--- src/rtl/board_pkg.sv ---
// Shared constants and FSM state type for the board UART demo.
package board_pkg;

    localparam int CLK_FREQ_DEF    = 50_000_000;
    localparam int BAUD_DEF        = 115_200;
    localparam int TX_INTERVAL_DEF = 50_000;

    function automatic int bit_clks(input int clk_freq, input int baud);
        return clk_freq / baud;
    endfunction

    localparam int BIT_CLKS_DEF = bit_clks(CLK_FREQ_DEF, BAUD_DEF);

    typedef enum logic [1:0] {
        ST_IDLE,
        ST_START,
        ST_DATA,
        ST_STOP
    } uart_st_e;

endpackage

--- src/rtl/board_if.sv ---
// Received-byte bundle from the UART receiver to the board logic.
interface board_if;

    logic [7:0] data;
    logic       valid;

    modport master (output data, output valid);
    modport slave  (input data, input valid);

endinterface

--- src/rtl/board_uart_rx.sv ---
// 8N1 UART receiver: synchronizer, edge detect and centre-sampling FSM.
module uart_rx
    import board_pkg::*;
#(
    parameter int BIT_CLKS = BIT_CLKS_DEF
) (
    input  logic     clk,
    input  logic     rst,
    input  logic     rx_i,
    board_if.master  rx_o
);

    localparam int HALF = BIT_CLKS / 2;
    localparam int BW   = $clog2(BIT_CLKS);

    // [0] first stage, [1] synchronized, [2] previous synchronized
    logic [2:0] sync_d;
    logic [2:0] sync_q;
    logic       rx_s;
    logic       fall;

    always_comb begin
        sync_d = {sync_q[1:0], rx_i};
        rx_s   = sync_q[1];
        fall   = sync_q[2] & ~sync_q[1];
    end

    always_ff @(posedge clk) begin
        if (rst) begin
            sync_q <= '1;
        end else begin
            sync_q <= sync_d;
        end
    end

    uart_st_e      st_q;
    logic [BW-1:0] cnt_q;
    logic [2:0]    bit_q;
    logic [7:0]    sh_q;
    logic [7:0]    data_q;
    logic          valid_q;
    logic          bit_end;
    logic          half_end;

    assign bit_end  = cnt_q == BW'(BIT_CLKS - 1);
    assign half_end = cnt_q == BW'(HALF - 1);

    always_ff @(posedge clk) begin
        if (rst) begin
            st_q    <= ST_IDLE;
            cnt_q   <= '0;
            bit_q   <= '0;
            sh_q    <= '0;
            data_q  <= '0;
            valid_q <= 1'b0;
        end else begin
            valid_q <= 1'b0;
            cnt_q   <= cnt_q + 1'b1;
            unique case (st_q)
                ST_IDLE: begin
                    cnt_q <= '0;
                    if (fall) st_q <= ST_START;
                end
                ST_START: begin
                    if (half_end) begin
                        cnt_q <= '0;
                        bit_q <= '0;
                        st_q  <= rx_s ? ST_IDLE : ST_DATA;
                    end
                end
                ST_DATA: begin
                    if (bit_end) begin
                        cnt_q <= '0;
                        sh_q  <= {rx_s, sh_q[7:1]};
                        bit_q <= bit_q + 3'd1;
                        if (bit_q == 3'd7) st_q <= ST_STOP;
                    end
                end
                ST_STOP: begin
                    if (bit_end) begin
                        cnt_q <= '0;
                        st_q  <= ST_IDLE;
                        // framing errors leave the last good byte untouched
                        if (rx_s) begin
                            data_q  <= sh_q;
                            valid_q <= 1'b1;
                        end
                    end
                end
                default: st_q <= ST_IDLE;
            endcase
        end
    end

    assign rx_o.data  = data_q;
    assign rx_o.valid = valid_q;

endmodule

--- src/rtl/board_top.sv ---
// Board demo: periodic UART TX of a byte counter, RX low six bits to LEDs.
module board_top
    import board_pkg::*;
#(
    parameter int CLK_FREQ    = CLK_FREQ_DEF,
    parameter int BAUD        = BAUD_DEF,
    parameter int TX_INTERVAL = TX_INTERVAL_DEF
) (
    input  logic       clk_50m,
    input  logic       reset_n,
    output logic [5:0] led,
    output logic       uart_tx_path,
    input  logic       uart_rx_path
);

    localparam int BIT_CLKS = bit_clks(CLK_FREQ, BAUD);
    localparam int IW       = $clog2(TX_INTERVAL);
    localparam int BW       = $clog2(BIT_CLKS);

    uart_st_e      tx_st_q;
    logic [BW-1:0] tx_cnt_q;
    logic [2:0]    tx_bit_q;
    logic [7:0]    tx_sh_q;
    logic          tx_q;
    logic          tx_bit_end;

    logic [IW-1:0] int_cnt_d, int_cnt_q;
    logic [7:0]    byte_d, byte_q;
    logic          start_req;
    logic          start_ok;

    always_comb begin
        start_req = int_cnt_q == IW'(TX_INTERVAL - 1);
        start_ok  = start_req && (tx_st_q == ST_IDLE);
        int_cnt_d = start_req ? '0 : int_cnt_q + 1'b1;
        byte_d    = start_ok ? byte_q + 8'd1 : byte_q;
    end

    always_ff @(posedge clk_50m) begin
        if (reset_n) begin
            int_cnt_q <= '0;
            byte_q    <= '0;
        end else begin
            int_cnt_q <= int_cnt_d;
            byte_q    <= byte_d;
        end
    end

    assign tx_bit_end = tx_cnt_q == BW'(BIT_CLKS - 1);

    always_ff @(posedge clk_50m) begin
        if (reset_n) begin
            tx_st_q  <= ST_IDLE;
            tx_cnt_q <= '0;
            tx_bit_q <= '0;
            tx_sh_q  <= '0;
            tx_q     <= 1'b1;
        end else begin
            tx_cnt_q <= tx_bit_end ? '0 : tx_cnt_q + 1'b1;
            unique case (tx_st_q)
                ST_IDLE: begin
                    tx_cnt_q <= '0;
                    if (start_ok) begin
                        tx_st_q <= ST_START;
                        tx_sh_q <= byte_q;
                        tx_q    <= 1'b0;
                    end
                end
                ST_START: begin
                    if (tx_bit_end) begin
                        tx_st_q  <= ST_DATA;
                        tx_bit_q <= '0;
                        tx_q     <= tx_sh_q[0];
                    end
                end
                ST_DATA: begin
                    if (tx_bit_end) begin
                        if (tx_bit_q == 3'd7) begin
                            tx_st_q <= ST_STOP;
                            tx_q    <= 1'b1;
                        end else begin
                            tx_sh_q  <= {1'b0, tx_sh_q[7:1]};
                            tx_bit_q <= tx_bit_q + 3'd1;
                            tx_q     <= tx_sh_q[1];
                        end
                    end
                end
                ST_STOP: begin
                    if (tx_bit_end) tx_st_q <= ST_IDLE;
                end
                default: tx_st_q <= ST_IDLE;
            endcase
        end
    end

    assign uart_tx_path = tx_q;

    board_if rx_if ();

    uart_rx #(
        .BIT_CLKS (BIT_CLKS)
    ) u_rx (
        .clk  (clk_50m),
        .rst  (reset_n),
        .rx_i (uart_rx_path),
        .rx_o (rx_if)
    );

    logic [5:0] led_d, led_q;
    logic       rx_hi_unused;

    always_comb begin
        led_d        = rx_if.valid ? rx_if.data[5:0] : led_q;
        rx_hi_unused = ^rx_if.data[7:6];
    end

    always_ff @(posedge clk_50m) begin
        if (reset_n) begin
            led_q <= '0;
        end else begin
            led_q <= led_d;
        end
    end

    assign led = led_q;

endmodule

--- config.mk ---
export PLATFORM = asap7
export DESIGN_NAME = board_top
export DESIGN_NICKNAME = d
export VERILOG_FILES = /design/src/rtl/board_pkg.sv /design/src/rtl/board_if.sv /design/src/rtl/board_uart_rx.sv /design/src/rtl/board_top.sv
export SDC_FILE = /design/constraint.sdc
export NUM_CORES = 1
export LEC_CHECK = 0
export CAP_MARGIN = 15
export CORE_MARGIN = 2
export CORE_UTILIZATION = 58
export CORNER = WC
export CTS_CLUSTER_DIAMETER = 8
export DETAILED_ROUTE_END_ITERATION = 16
export DONT_BUFFER_PORTS = 1
export PLACE_DENSITY = 0.76
export SLEW_MARGIN = 5
export SYNTH_ARGS = -nofsm -noshare
export SYNTH_HDL_FRONTEND = slang
export SYNTH_HIERARCHICAL = 1
export SYNTH_MINIMUM_KEEP_SIZE = 0
export SYNTH_SLANG_ARGS = --single-unit
--- constraint.sdc ---
# times in ps, capacitances in fF
create_clock -name clk_50m -period 750 [get_ports clk_50m]
set_input_delay 112.5 -clock clk_50m [delete_from_list [all_inputs] [get_ports clk_50m]]
set_output_delay 112.5 -clock clk_50m [all_outputs]
set_load 3 [all_outputs]
-- After elaboration in Yosys (flattened, before gate mapping)
Index checks and enable logic that the tools add are counted.
- bits in registers: 85
- latch bits: 0
- memories kept: 0
- bits in writable memories: 0
- bits of input ports: 3
- ROM bits: 0
- equal/unequal tests: 23
- magnitude comparators: 0
- shift-type cells: 0
- reductions and logical operators: 19
- add/subtract/negate cells: 6
- divide/modulo/power cells: 0
- bitwise operators: 4
- muxes and demuxes: 33
- multiply operators: 0
- operators by type and width (operator ; number):
    one-hot mux 9 bit (3 select lines) ; 1
    two-way mux 8 bit ; 3
    two-way mux 2 bit ; 11
    adder 9 x 1 -> 9 bit (second input constant) ; 2
    equality test 9 bit (second input constant) ; 2
    two-way mux 9 bit ; 2
    adder 16 x 1 -> 16 bit (second input constant) ; 1
    equality test 16 bit (second input constant) ; 1
    one-hot mux 2 bit (4 select lines) ; 2
    one-hot mux 8 bit (2 select lines) ; 1
    two-way mux 3 bit ; 5
    != test 2 bit (second input constant) ; 6
    one-hot mux 3 bit (2 select lines) ; 2
    AND reduction 4 bit ; 3
    != test 2 x 1 -> 1 bit (second input constant) ; 5
    AND reduction 5 bit ; 2
    equality test 9 x 8 -> 1 bit (second input constant) ; 1
    adder 8 x 1 -> 8 bit (second input constant) ; 1
    equality test 2 bit (second input constant) ; 4
    adder 3 x 1 -> 3 bit (second input constant) ; 2
    equality test 3 bit (second input constant) ; 2
    AND reduction 3 bit ; 2
    nonzero test 2 bit ; 3
    OR reduction 3 bit ; 2
    10 further kinds ; 19

-- Depth between registers and ports, before layout
Gate-level depths: netlist of run 1.
- depth in word-level cells: 4
- depth in mapped cells: 8

-- Cells and area by module
Netlist of run 1, hierarchy kept.
- modules (own cells, without submodules) (module ; cells each ; instances ; area each (um^2)):
    board_top ; 289 ; 1 ; 37.354
    uart_rx ; 183 ; 1 ; 23.605

-- Worst setup path before layout of run 1
OpenSTA, ideal clock, no wires.
- path type: flip-flop to flip-flop
- start point: register int_cnt_q[0]
- end point: register byte_q[1]
- buffers on the path: 2
- cell stages (with the launch flop): 8
- data required time: 720.0 ps
- clock period less this slack: 484.8 ps
- arrival time: 454.8 ps
- slack: 265.2 ps
- path through: DFFHQNx1 -> OR4x1 -> BUFx3 -> OR4x1 -> OR4x1 -> BUFx3 -> OR4x1 -> NAND2x1
- longest elaborated chain between the ends: 2
- ends and longest elaborated chain (what ; line ; source):
    start: declaration ; board_top.sv:27 ; logic [IW-1:0] int_cnt_d, int_cnt_q;
    start signal: assignment ; board_top.sv:44 ; int_cnt_q <= int_cnt_d;
    equality test 16 bit ; board_top.sv:33 ; start_req = int_cnt_q == IW'(TX_INTERVAL - 1);
    logical AND 1 bit ; board_top.sv:34 ; start_ok = start_req && (tx_st_q == ST_IDLE);
    end signal: assignment ; board_top.sv:45 ; byte_q <= byte_d;
    end: declaration ; board_top.sv:28 ; logic [7:0] byte_d, byte_q;
Every way passes these cells.
A chain may end at the register's enable or synchronous reset.

-- Worst setup path in the final report of run 1
- start point: register int_cnt_q[1]
- end point: register tx_sh_q[6]
- longest elaborated chain between the ends: 4
- ends and longest elaborated chain (what ; line ; source):
    equality test 16 bit ; board_top.sv:33 ;
    logical AND 1 bit ; board_top.sv:34 ;
    != test 2 bit (no line) ; n/a ;
    AND reduction 4 bit (no line) ; n/a ;
    end signal: assignment ; board_top.sv:65 ; tx_sh_q <= byte_q;
    end signal: assignment ; board_top.sv:82 ; tx_sh_q <= {1'b0, tx_sh_q[7:1]};
    end: declaration ; board_top.sv:23 ; logic [7:0] tx_sh_q;
Every way passes these cells.

==> results of run 1 <==
==> critical path: cells and delay by family, from the launching register on <==
family	cells	cell delay, ps
AOI/OAI and AO/OA	2	58
buffers and inverters	1	77
DFF	1	114
and+or+nand+nor	3	316
==> area by class of cell <==
cell class | instances | share of cell area
clock inverter | 7 | 0.0187
multi-input combinational | 283 | 0.479
inverter | 53 | 0.0387
clock buffer | 9 | 0.0109
timing repair buffer | 3 | 0.00365
sequential | 85 | 0.414
tap | 72 | 0.0350
==> routing by layer <==
metal,share of wire,wire [µm],global-route usage,up-vias
M7,0,0,0,-
M6,0,0,0,0
M5,0.020,16,0.0165,0
M4,0.052,42,0.0156,18
M3,0.51,411,0.109,92
M2,0.42,339,0.112,1864
M1,-,-,-,1482
==> layout by cell type (no fill, tap or decap), drive strengths merged, types with 12 or more instances in the layout <==
master   n
OR4     17
OAI21   17
NOR2    20
AND3    38
DFFHQN  85
INV     58
OA211   22
AO21    16
AND2    20
NAND2   50
OR2     14
OR3     21
BUF     12
==> worst max-delay path by stage <==
stage	cells past startpoint	slack [ps]	end
after floorplan	7	265	byte_q[1]
after global placement	6	184	tx_sh_q[4]
after detailed placement	6	173	tx_sh_q[5]
after CTS	6	158	tx_sh_q[6]
after global routing	6	133	tx_sh_q[6]
final	6	156	tx_sh_q[6]
==> sequential cells by signal, summed over array words and instances, names as in the netlist <==
signal           count
u_rx/bit_q           3
tx_sh_q              8
u_rx/st_q            2
uart_tx_path         1
u_rx/rx_o.valid      1
byte_q               8
u_rx/cnt_q           9
u_rx/rx_o.data       6
u_rx/sh_q            8
tx_bit_q             3
led                  6
int_cnt_q           16
tx_st_q              2
tx_cnt_q             9
u_rx/sync_q          3
==> power breakdown <==
group          internal (mW)  total (mW)  leakage, nW  switching (mW)
combinational        0.00134     0.00348          502         0.00164
sequential             0.106       0.107          217        0.000714
clock                 0.0148      0.0548         20.2          0.0400
total                  0.122       0.165          739          0.0423
==> metrics by stage <==
| step | std cells | power, mW | utilization | instance area, µm² | hold slack (ps) |
|---|---|---|---|---|---|
| final | 512 | 0.165 | 0.614 | 59.9 | 15.4 |
| after CTS | 511 | 0.166 | 0.613 | 59.9 | 4.89 |
| after floorplan | 462 | 0.115 | - | 59.6 | 67.4 |
| after detailed placement | 494 | 0.114 | 0.594 | 58.0 | 70.9 |
| after global placement | 494 | 0.114 | 0.594 | 58.0 | 71.7 |
| after global routing | 512 | 0.170 | 0.614 | 59.9 | 4.17 |
==> metrics.md, run 1 <==
| Metric | Value |
|---|---|
| Die W | 14.1 µm |
| Crit end category | flip-flop |
| Final max-slew violation count | 0 |
| Global route total overflow | 0 |
| Crit-path most repeated cell | OR4x1 |
| CP max-delay cell | OR4x1 |
| CP Data Required Time | 831 ps |
| Fin worst setup slack | 156 ps |
| Clock Latency Late Sink | 105 ps |
| I/O Pins | 10 |
| Pre-CTS setup slack | 173 ps |
| DR vias/cell | 6.75 |
| H-tree depth | 3 |
| RSZ-0062 raised after global routing | no |
| Final Hold Viols | 0 |
| Die H | 14.1 µm |
| ANT nets after route | 0 |
| Total GRT Usage | 0.0522 |
| Worst-Margin Slew | 234 ps |
| Static leakage | 739 nW |
| Max_cap viols | 0 |
| Largest net degree at the start of global routing | 34 |
| Gpl congestion | 0.538 |
| Clock buffer depth | 2 |
| Max Clk Rate | 1680 MHz |
| DIE AREA | 200 µm² |
| WHS Endpoint | byte_q[3] |
| R2R depth | 6 |
| # diodes | 0 |
| Synth-to-Final Area Change | 0.564% |
| Total CTS buffers | 9 |
| Post-Synthesis Net Count | 465 |
| Per-cell routed wire length | 1.58 µm |
| Number of I/O port buffers | 0 |
| Final setup violation count | 0 |
| Setup slack, reg-to-reg | 156 ps |
| Worst Hold Class | primary input to flip-flop |
| CP Launch Type | flip-flop |
| Core area | 97.6 µm² |
| Min Tclk post-route | 594 ps |
| Post-CTS Setup Bufs | 0 |
| Reg clk slew, reported paths | 78 ps |
| CP peak stage delay | 140 ps |
| WL final | 809 µm |
| Max_slew headroom | 0.268 |
| Reg2reg start | int_cnt_q[1] |
| Mapped Cells | 462 |
| First-pass DRT Iterations | 4 |
| CP Max Fanout | 17 |
| Detailed placer's ending HPWL | 552 µm |
| Clock Skew | 13.4 ps |
| Clk root buf | BUFx2 |
| CP arrival | 674 ps |
| CP Class | flip-flop to flip-flop |
| Syn avg cell area | 0.129 µm² |
| Sink Count | 85 |
| Starting density of the core | 0.610 |
| Mapped cell area | 59.6 µm² |
| Footprint of the multi-input gates | 28.7 µm² |
| Cell row count | 36 |
| Worst reg2reg endpoint | tx_sh_q[6] |
| Layout fillers | 523 |
| Status | finished clean |
| Power Density | 2750 nW/µm² |
| Ys Warns | 33 |
| Detailed Route Iter0 Violations | 154 |
| Setup_tns | 0 ps |
| Via count | 3456 |
| Hold path depth | 2 |
| Hold buffer count at cts | 1 |
| Crit share post-route | 0.791 |
| VDD IR max | 1.03 mV |
| Share of cells above drive strength 1 | 0.207 |
| Cell Chain, Critical Path | OR4x1 > OR4x1 > OR4x1 > BUFx2 > AOI211x1 > AO21x1 |
| First-pass GRT wire length | 1410 µm |
| Vias in the first global route | 3282 |
| FF/Latch Area | 24.8 µm² |
| CTS tree | built |
| Critical hold path startpoint | reset_n |
| Total Nets Final | 438 |
| # DRC | 0 |
| CP startpoint | int_cnt_q[1] |
| Post-CTS sizing | 0 |
Power figures use the tool's default switching activity.
==> run 2, diff against run 1 <==
==> constraint.sdc (replaced) <==
# times in ps, capacitances in fF
create_clock -name clk_50m -period 610 [get_ports clk_50m]
set_input_delay 91.5 -clock clk_50m [delete_from_list [all_inputs] [get_ports clk_50m]]
set_output_delay 91.5 -clock clk_50m [all_outputs]
set_load 3 [all_outputs]
==> run 2 against run 1 <==
  * Core utilization increased by 0.75 points
  * Design area increased by 1.2%
  * Sequential share of layout area decreased by 0.50 points
  * Total power increased by 30%
  * First-iteration DRC count decreased by 45%
  * Routed wire length increased by 1.6%
  * Die area unchanged
  * Setup slack got worse by 110 ps
  * Critical endpoint is now tx_sh_q[3]
  * Highest routed layer unchanged
==> metrics.md, run 2 (same netlist as run 1, synthesis figures left out) <==
| Metric | Value |
|---|---|
| Static leakage | 753 nW (+1.9%) |
| Vias in the first global route | 3385 (+3.1%) |
| First-pass GRT wire length | 1450 µm (+2.8%) |
| Number of I/O port buffers | 0 (unchanged) |
| # DRC | 0 (unchanged) |
| CP Max Fanout | 17 (unchanged) |
| Most flop-heavy register | int_cnt_q |
| Detailed placer's ending HPWL | 555 µm (+0.56%) |
| Crit share post-route | 0.917 (+0.126) |
| Total CTS buffers | 9 (unchanged) |
| Clock power share | 0.362 (+0.030) |
| Status | finished clean |
| ANT nets after route | 0 (unchanged) |
| Max_slew headroom | 0.258 (-0.00981) |
| DR vias/cell | 6.91 (+2.3%) |
| Power Density | 3520 nW/µm² (+28%) |
| Final core utilization | 0.621 (+0.00747) |
| Largest registers | int_cnt_q x16, tx_cnt_q x9, u_rx/cnt_q x9 |
| Clock Latency Late Sink | 106 ps (about the same) |
| Final max-slew violation count | 0 (unchanged) |
| RSZ-0062 raised after global routing | no |
| Cell row count | 36 (unchanged) |
| First-pass DRT Iterations | 4 (unchanged) |
| Commonest non-fill, non-tap cell in the layout | DFFHQNx1 |
| # diodes | 0 (unchanged) |
| Total GRT Usage | 0.0540 (+0.00187) |
| CP Class | flip-flop to flip-flop |
| Logic pwr share | 0.025 (+0.004) |
| Crit end category | flip-flop |
| Largest net degree at the start of global routing | 30 (-12%) |
| WL final | 822 µm (+1.6%) |
| Core area | 97.6 µm² (unchanged) |
| Die W | 14.1 µm (unchanged) |
| Post-CTS Setup Bufs | 0 (unchanged) |
| Via count | 3578 (+3.5%) |
| Total Nets Final | 444 (+1.4%) |
| Clk root buf | BUFx2 |
| Synth-to-Final Area Change | 1.79% |
| Clock buffer depth | 2 (unchanged) |
| DIE AREA | 200 µm² (unchanged) |
| H-tree depth | 3 (unchanged) |
| CP arrival | 642 ps (-32 ps) |
| Worst Hold Class | primary input to flip-flop |
| Sink Count | 85 (unchanged) |
| Global route total overflow | 0 (unchanged) |
| Max Clk Rate | 1790 MHz (+6.1%) |
| CTS tree | built |
| Detailed Route Iter0 Violations | 85 (-45%) |
| Switching share of power | 0.248 (-0.00908) |
| Share of cells above drive strength 1 | 0.217 (+0.0107) |
| Per-cell routed wire length | 1.59 µm (+0.43%) |
| VDD IR max | 1.73 mV (+68%) |
| Worst-Margin Slew | 238 ps (+3.14 ps) |
| Final Hold Viols | 0 (unchanged) |
| Most frequent cells in the layout | 85 x DFFHQNx1, 53 x INVx1, 50 x NAND2x1 |
| Psw | 0.0529 mW (+25%) |
| Min Tclk post-route | 560 ps (-33.9 ps) |
| Reg clk slew, reported paths | 68 ps (-10 ps) |
| Clock Skew | 11.8 ps (-1.60 ps) |
| CP Data Required Time | 693 ps (-138 ps) |
| CP Launch Type | flip-flop |
| Starting density of the core | 0.610 (unchanged) |
| I/O Pins | 10 (unchanged) |
| Register share of total power | 0.613 (-0.033) |
| Max FFs per register | 16 (unchanged) |
| Setup_tns | 0 ps (unchanged) |
| Int Pwr | 0.160 mW (+31%) |
| Gpl congestion | 0.554 (+2.8%) |
| Max_cap viols | 0 (unchanged) |
| Final setup violation count | 0 (unchanged) |
| Die H | 14.1 µm (unchanged) |
## run 2: changes by cell type in the layout (fill, tap and decap cells not counted)
| cell | change |
|---|---|
| BUFx2 | +6 |
| INVx3 | -3 |
| BUFx10 | +2 |
| INVx5 | +1 |
## run 2: area by class of cell
cell class	instances	area, µm²
multi-input combinational	283	28.7
timing repair buffer	9	0.656
clock inverter	5	1.01
clock buffer	11	1.06
fill	500	37.0
sequential	85	24.8
tap	72	2.10
inverter	53	2.32
## run 2: final timing paths
path	slack, ps	from	to	cells past startpoint
worst max-delay path	50	int_cnt_q[0]	tx_sh_q[3]	6
worst min register to register	67	u_rx/sync_q[0]	u_rx/sync_q[1]	1
worst max register to register	50	int_cnt_q[0]	tx_sh_q[3]	6
worst min-delay path	14	reset_n	tx_bit_q[1]	2
## run 2: worst max-delay path: stages, from the launching register on
cell	delay [ps]
DFFHQNx1	116
OR4x1	68
OR4x1	73
OR4x1	141
BUFx2	77
AOI211x1	26
AO21x1	35
## run 2: what timing repair did
| action | CTS | global route |
|---|---|---|
| endpoints found under the hold margin | 18 | 1 |
| hold buffers | 4 | 1 |
| resized for setup | 0 | 0 |
## run 2: routing by layer
layer | up-vias | GRT usage | wire (µm)
M3 | 119 | 0.116 | 430
M2 | 1948 | 0.110 | 326
M7 | - | 0 | 0
M1 | 1494 | - | -
M4 | 17 | 0.0211 | 52
M6 | 0 | 0 | 0
M5 | 0 | 0.0141 | 12
## run 2: per-stage QoR
step                      setup slack (ps)  hold slack (ps)  std cells  cell area [µm²]  power [mW]
after floorplan                        125             67.4        462             59.6       0.141
after global placement                78.6             70.6        497             58.2       0.140
after detailed placement              72.4             70.0        497             58.2       0.140
after CTS                             52.9             3.93        517             60.6       0.215
after global routing                  35.1             1.21        518             60.7       0.220
final                                 50.4             14.4        518             60.7       0.214
## run 2: power groups by stage
stage | Clock, mW | Sequential, mW | Combinational [mW]
floorplan | 0 | 0.136 | 0.00531
global placement | 0 | 0.136 | 0.00385
detailed placement | 0 | 0.136 | 0.00387
CTS | 0.0792 | 0.131 | 0.00525
global route | 0.0835 | 0.131 | 0.00561
finish | 0.0773 | 0.131 | 0.00532
==> run 3, diff against run 2 <==
--- a/config.mk
+++ b/config.mk
@@ -6,13 +6,15 @@
 export NUM_CORES = 1
 export LEC_CHECK = 0
 export CAP_MARGIN = 15
+export CELL_PAD_IN_SITES_DETAIL_PLACEMENT = 1
+export CELL_PAD_IN_SITES_GLOBAL_PLACEMENT = 2
 export CORE_MARGIN = 2
-export CORE_UTILIZATION = 58
+export CORE_UTILIZATION = 43
 export CORNER = WC
 export CTS_CLUSTER_DIAMETER = 8
 export DETAILED_ROUTE_END_ITERATION = 16
 export DONT_BUFFER_PORTS = 1
-export PLACE_DENSITY = 0.76
+export PLACE_DENSITY_LB_ADDON = 0.1
 export SLEW_MARGIN = 5
 export SYNTH_ARGS = -nofsm -noshare
 export SYNTH_HDL_FRONTEND = slang
==> run 3 against run 2 <==
  * Sequential cell count unchanged
  * Clock-buffer cell count up 1
  * Clock power up 2%
  * Maximum frequency up 8.5%
  * Clock skew down 5.1 ps
  * Largest cell class unchanged
==> metrics.md, run 3 (same netlist as run 1, synthesis figures left out) <==
| Metric | Value |
|---|---|
| Die H | 15.8 µm (+12%) |
| # diodes | 0 (unchanged) |
| Clock Skew | 6.71 ps (-5.08 ps) |
| Inst Count DP | 511 (+2.8%) |
| CTS tree | built |
| CP peak stage delay | 109 ps (-32 ps) |
| Critical path destination | byte_q[0] |
| Via count | 3539 (-1.1%) |
| Most frequent cells in the layout | 85 x DFFHQNx1, 53 x INVx1, 50 x NAND2x1 |
| First-pass GRT wire length | 1570 µm (+7.8%) |
| Max_cap viols | 0 (unchanged) |
| ANT nets after route | 0 (unchanged) |
| DIE AREA | 249 µm² (+24%) |
| Sink Count | 85 (unchanged) |
| Max Clk Rate | 1940 MHz (+8.5%) |
| Detailed placer's ending HPWL | 642 µm (+16%) |
| Die W | 15.8 µm (+12%) |
| Cell Chain, Critical Path | OR4x1 > OR4x1 > OR4x1 > BUFx2 > XOR2x2 > AND2x2 |
| Status | finished clean |
| Worst-Margin Slew | 200 ps (-37.0 ps) |
| Setup slack, reg-to-reg | 94 ps (+44 ps) |
| Crit-path most repeated cell | OR4x1 |
| Share of cells above drive strength 1 | 0.214 (-0.00352) |
| Crit end category | flip-flop |
| Max_slew headroom | 0.373 (+0.116) |
| Detailed Route Iter0 Violations | 98 (+15%) |
| Overall Power | 0.214 mW (about the same) |
| Min Tclk post-route | 516 ps (-44.1 ps) |
| CP Max Fanout | 21 (+4) |
| Gpl congestion | 0.522 (-5.8%) |
| Final core utilization | 0.445 (-0.176) |
| Final max-slew violation count | 0 (unchanged) |
| Largest net degree at the start of global routing | 34 (+13%) |
| CP arrival | 590 ps (-52 ps) |
| Final Hold Viols | 0 (unchanged) |
| Crit share post-route | 0.845 (-0.0722) |
| H-tree depth | 3 (unchanged) |
| CP startpoint | int_cnt_q[0] |
| RSZ-0062 raised after global routing | no |
| Per-cell routed wire length | 1.75 µm (+10%) |
| Most flop-heavy register | int_cnt_q |
| Placed instance area | 58.6 µm² (+0.70%) |
| Final setup violation count | 0 (unchanged) |
| Starting density of the core | 0.438 (-0.172) |
| CP max-delay cell | DFFHQNx1 |
| Total Nets Final | 442 (-0.45%) |
| Total GRT Usage | 0.0472 (-0.00681) |
| Cell row count | 43 (+19%) |
| Global route total overflow | 0 (unchanged) |
| Post-CTS Setup Bufs | 0 (unchanged) |
| Core area | 136 µm² (+39%) |
| Setup_tns | 0 ps (unchanged) |
| Non-Filler Instances | 530 (+2.3%) |
| Reg clk slew, reported paths | 39 ps (-29 ps) |
| # DRC | 0 (unchanged) |
| I/O Pins | 10 (unchanged) |
| Total CTS buffers | 9 (unchanged) |
| VDD IR max | 1.05 mV (-39%) |
| Fin area | 60.5 µm² (-0.22%) |
| DR vias/cell | 6.68 (-3.3%) |
| Static leakage | 752 nW (-0.16%) |
| Vias in the first global route | 3476 (+2.7%) |
| WL final | 928 µm (+13%) |
| Largest registers | int_cnt_q x16, tx_cnt_q x9, u_rx/cnt_q x9 |
| R2R depth | 6 (unchanged) |
| Clk root buf | BUFx4 |
| Post-CTS sizing | 0 (unchanged) |
| Commonest non-fill, non-tap cell in the layout | DFFHQNx1 |
| CP Class | flip-flop to flip-flop |
| CP Data Required Time | 684 ps (-8 ps) |
| CP Launch Type | flip-flop |
| Worst reg2reg endpoint | byte_q[0] |
| Number of I/O port buffers | 0 (unchanged) |
| Reg2reg start | int_cnt_q[0] |
| First-pass DRT Iterations | 2 (-2) |
| Synth-to-Final Area Change | 1.57% |
| Power Density | 3530 nW/µm² (+0.31%) |
| Max FFs per register | 16 (unchanged) |
| Clock Latency Late Sink | 95 ps (-11 ps) |
| Clock buffer depth | 2 (unchanged) |
| Worst Hold Class | primary input to flip-flop |
## run 3: repair_timing
action,4_1_cts,5_1_grt
hold endpoints to repair,5,1
endpoints found under the setup margin,0,0
hold buffers,2,1
## run 3: where the power goes
group	internal [mW]	switching (mW)
Sequential	0.130	0.000926
Combinational	0.00176	0.00208
Clock	0.0327	0.0458
## run 3: how the worst min path moves through the flow
stage,cells after the start,slack [ps],endpoint,from
2_1_floorplan,1,67,u_rx/sync_q[1],u_rx/sync_q[0]
3_3_place_gp,1,69,u_rx/sync_q[1],u_rx/sync_q[0]
3_5_place_dp,1,70,u_rx/sync_q[1],u_rx/sync_q[0]
4_1_cts,1,2,u_rx/sync_q[0],reset_n
5_1_grt,2,3,byte_q[2],reset_n
6_report,2,9,byte_q[2],reset_n
## run 3: per-stage QoR
step                      hold WS [ps]  setup slack [ps]
final                             9.11              94.4
after global placement            69.4               109
after CTS                         1.53              98.5
after global routing              3.10              82.9
after floorplan                   67.4               125
after detailed placement          69.7               102
## run 3: area by class of cell
cell class | instances | area [µm²]
clock buffers | 12 | 1.31
clock inverters | 4 | 0.365
fillers | 876 | 75.5
inverters | 53 | 2.32
multi-input cells | 283 | 28.7
flip-flops and latches | 85 | 24.8
well taps | 86 | 2.51
repair buffers | 7 | 0.510
## run 3: critical path: cells and delay by family (launching register included)
kind	cells	cell delay, ps
xor gates and xnor gates	1	72
buffers and inverters	1	74
DFF	1	109
and+or+nand+nor	4	233
## run 3: metal layers
layer / vias up / track usage / wire [µm]
M1: 1490 / - / -
M3: 71 / 0.0952 / 456
M4: 23 / 0.0148 / 38
M6: 0 / 0 / 0
M2: 1955 / 0.104 / 414
M5: 0 / 0.0157 / 19
M7: - / 0 / 0
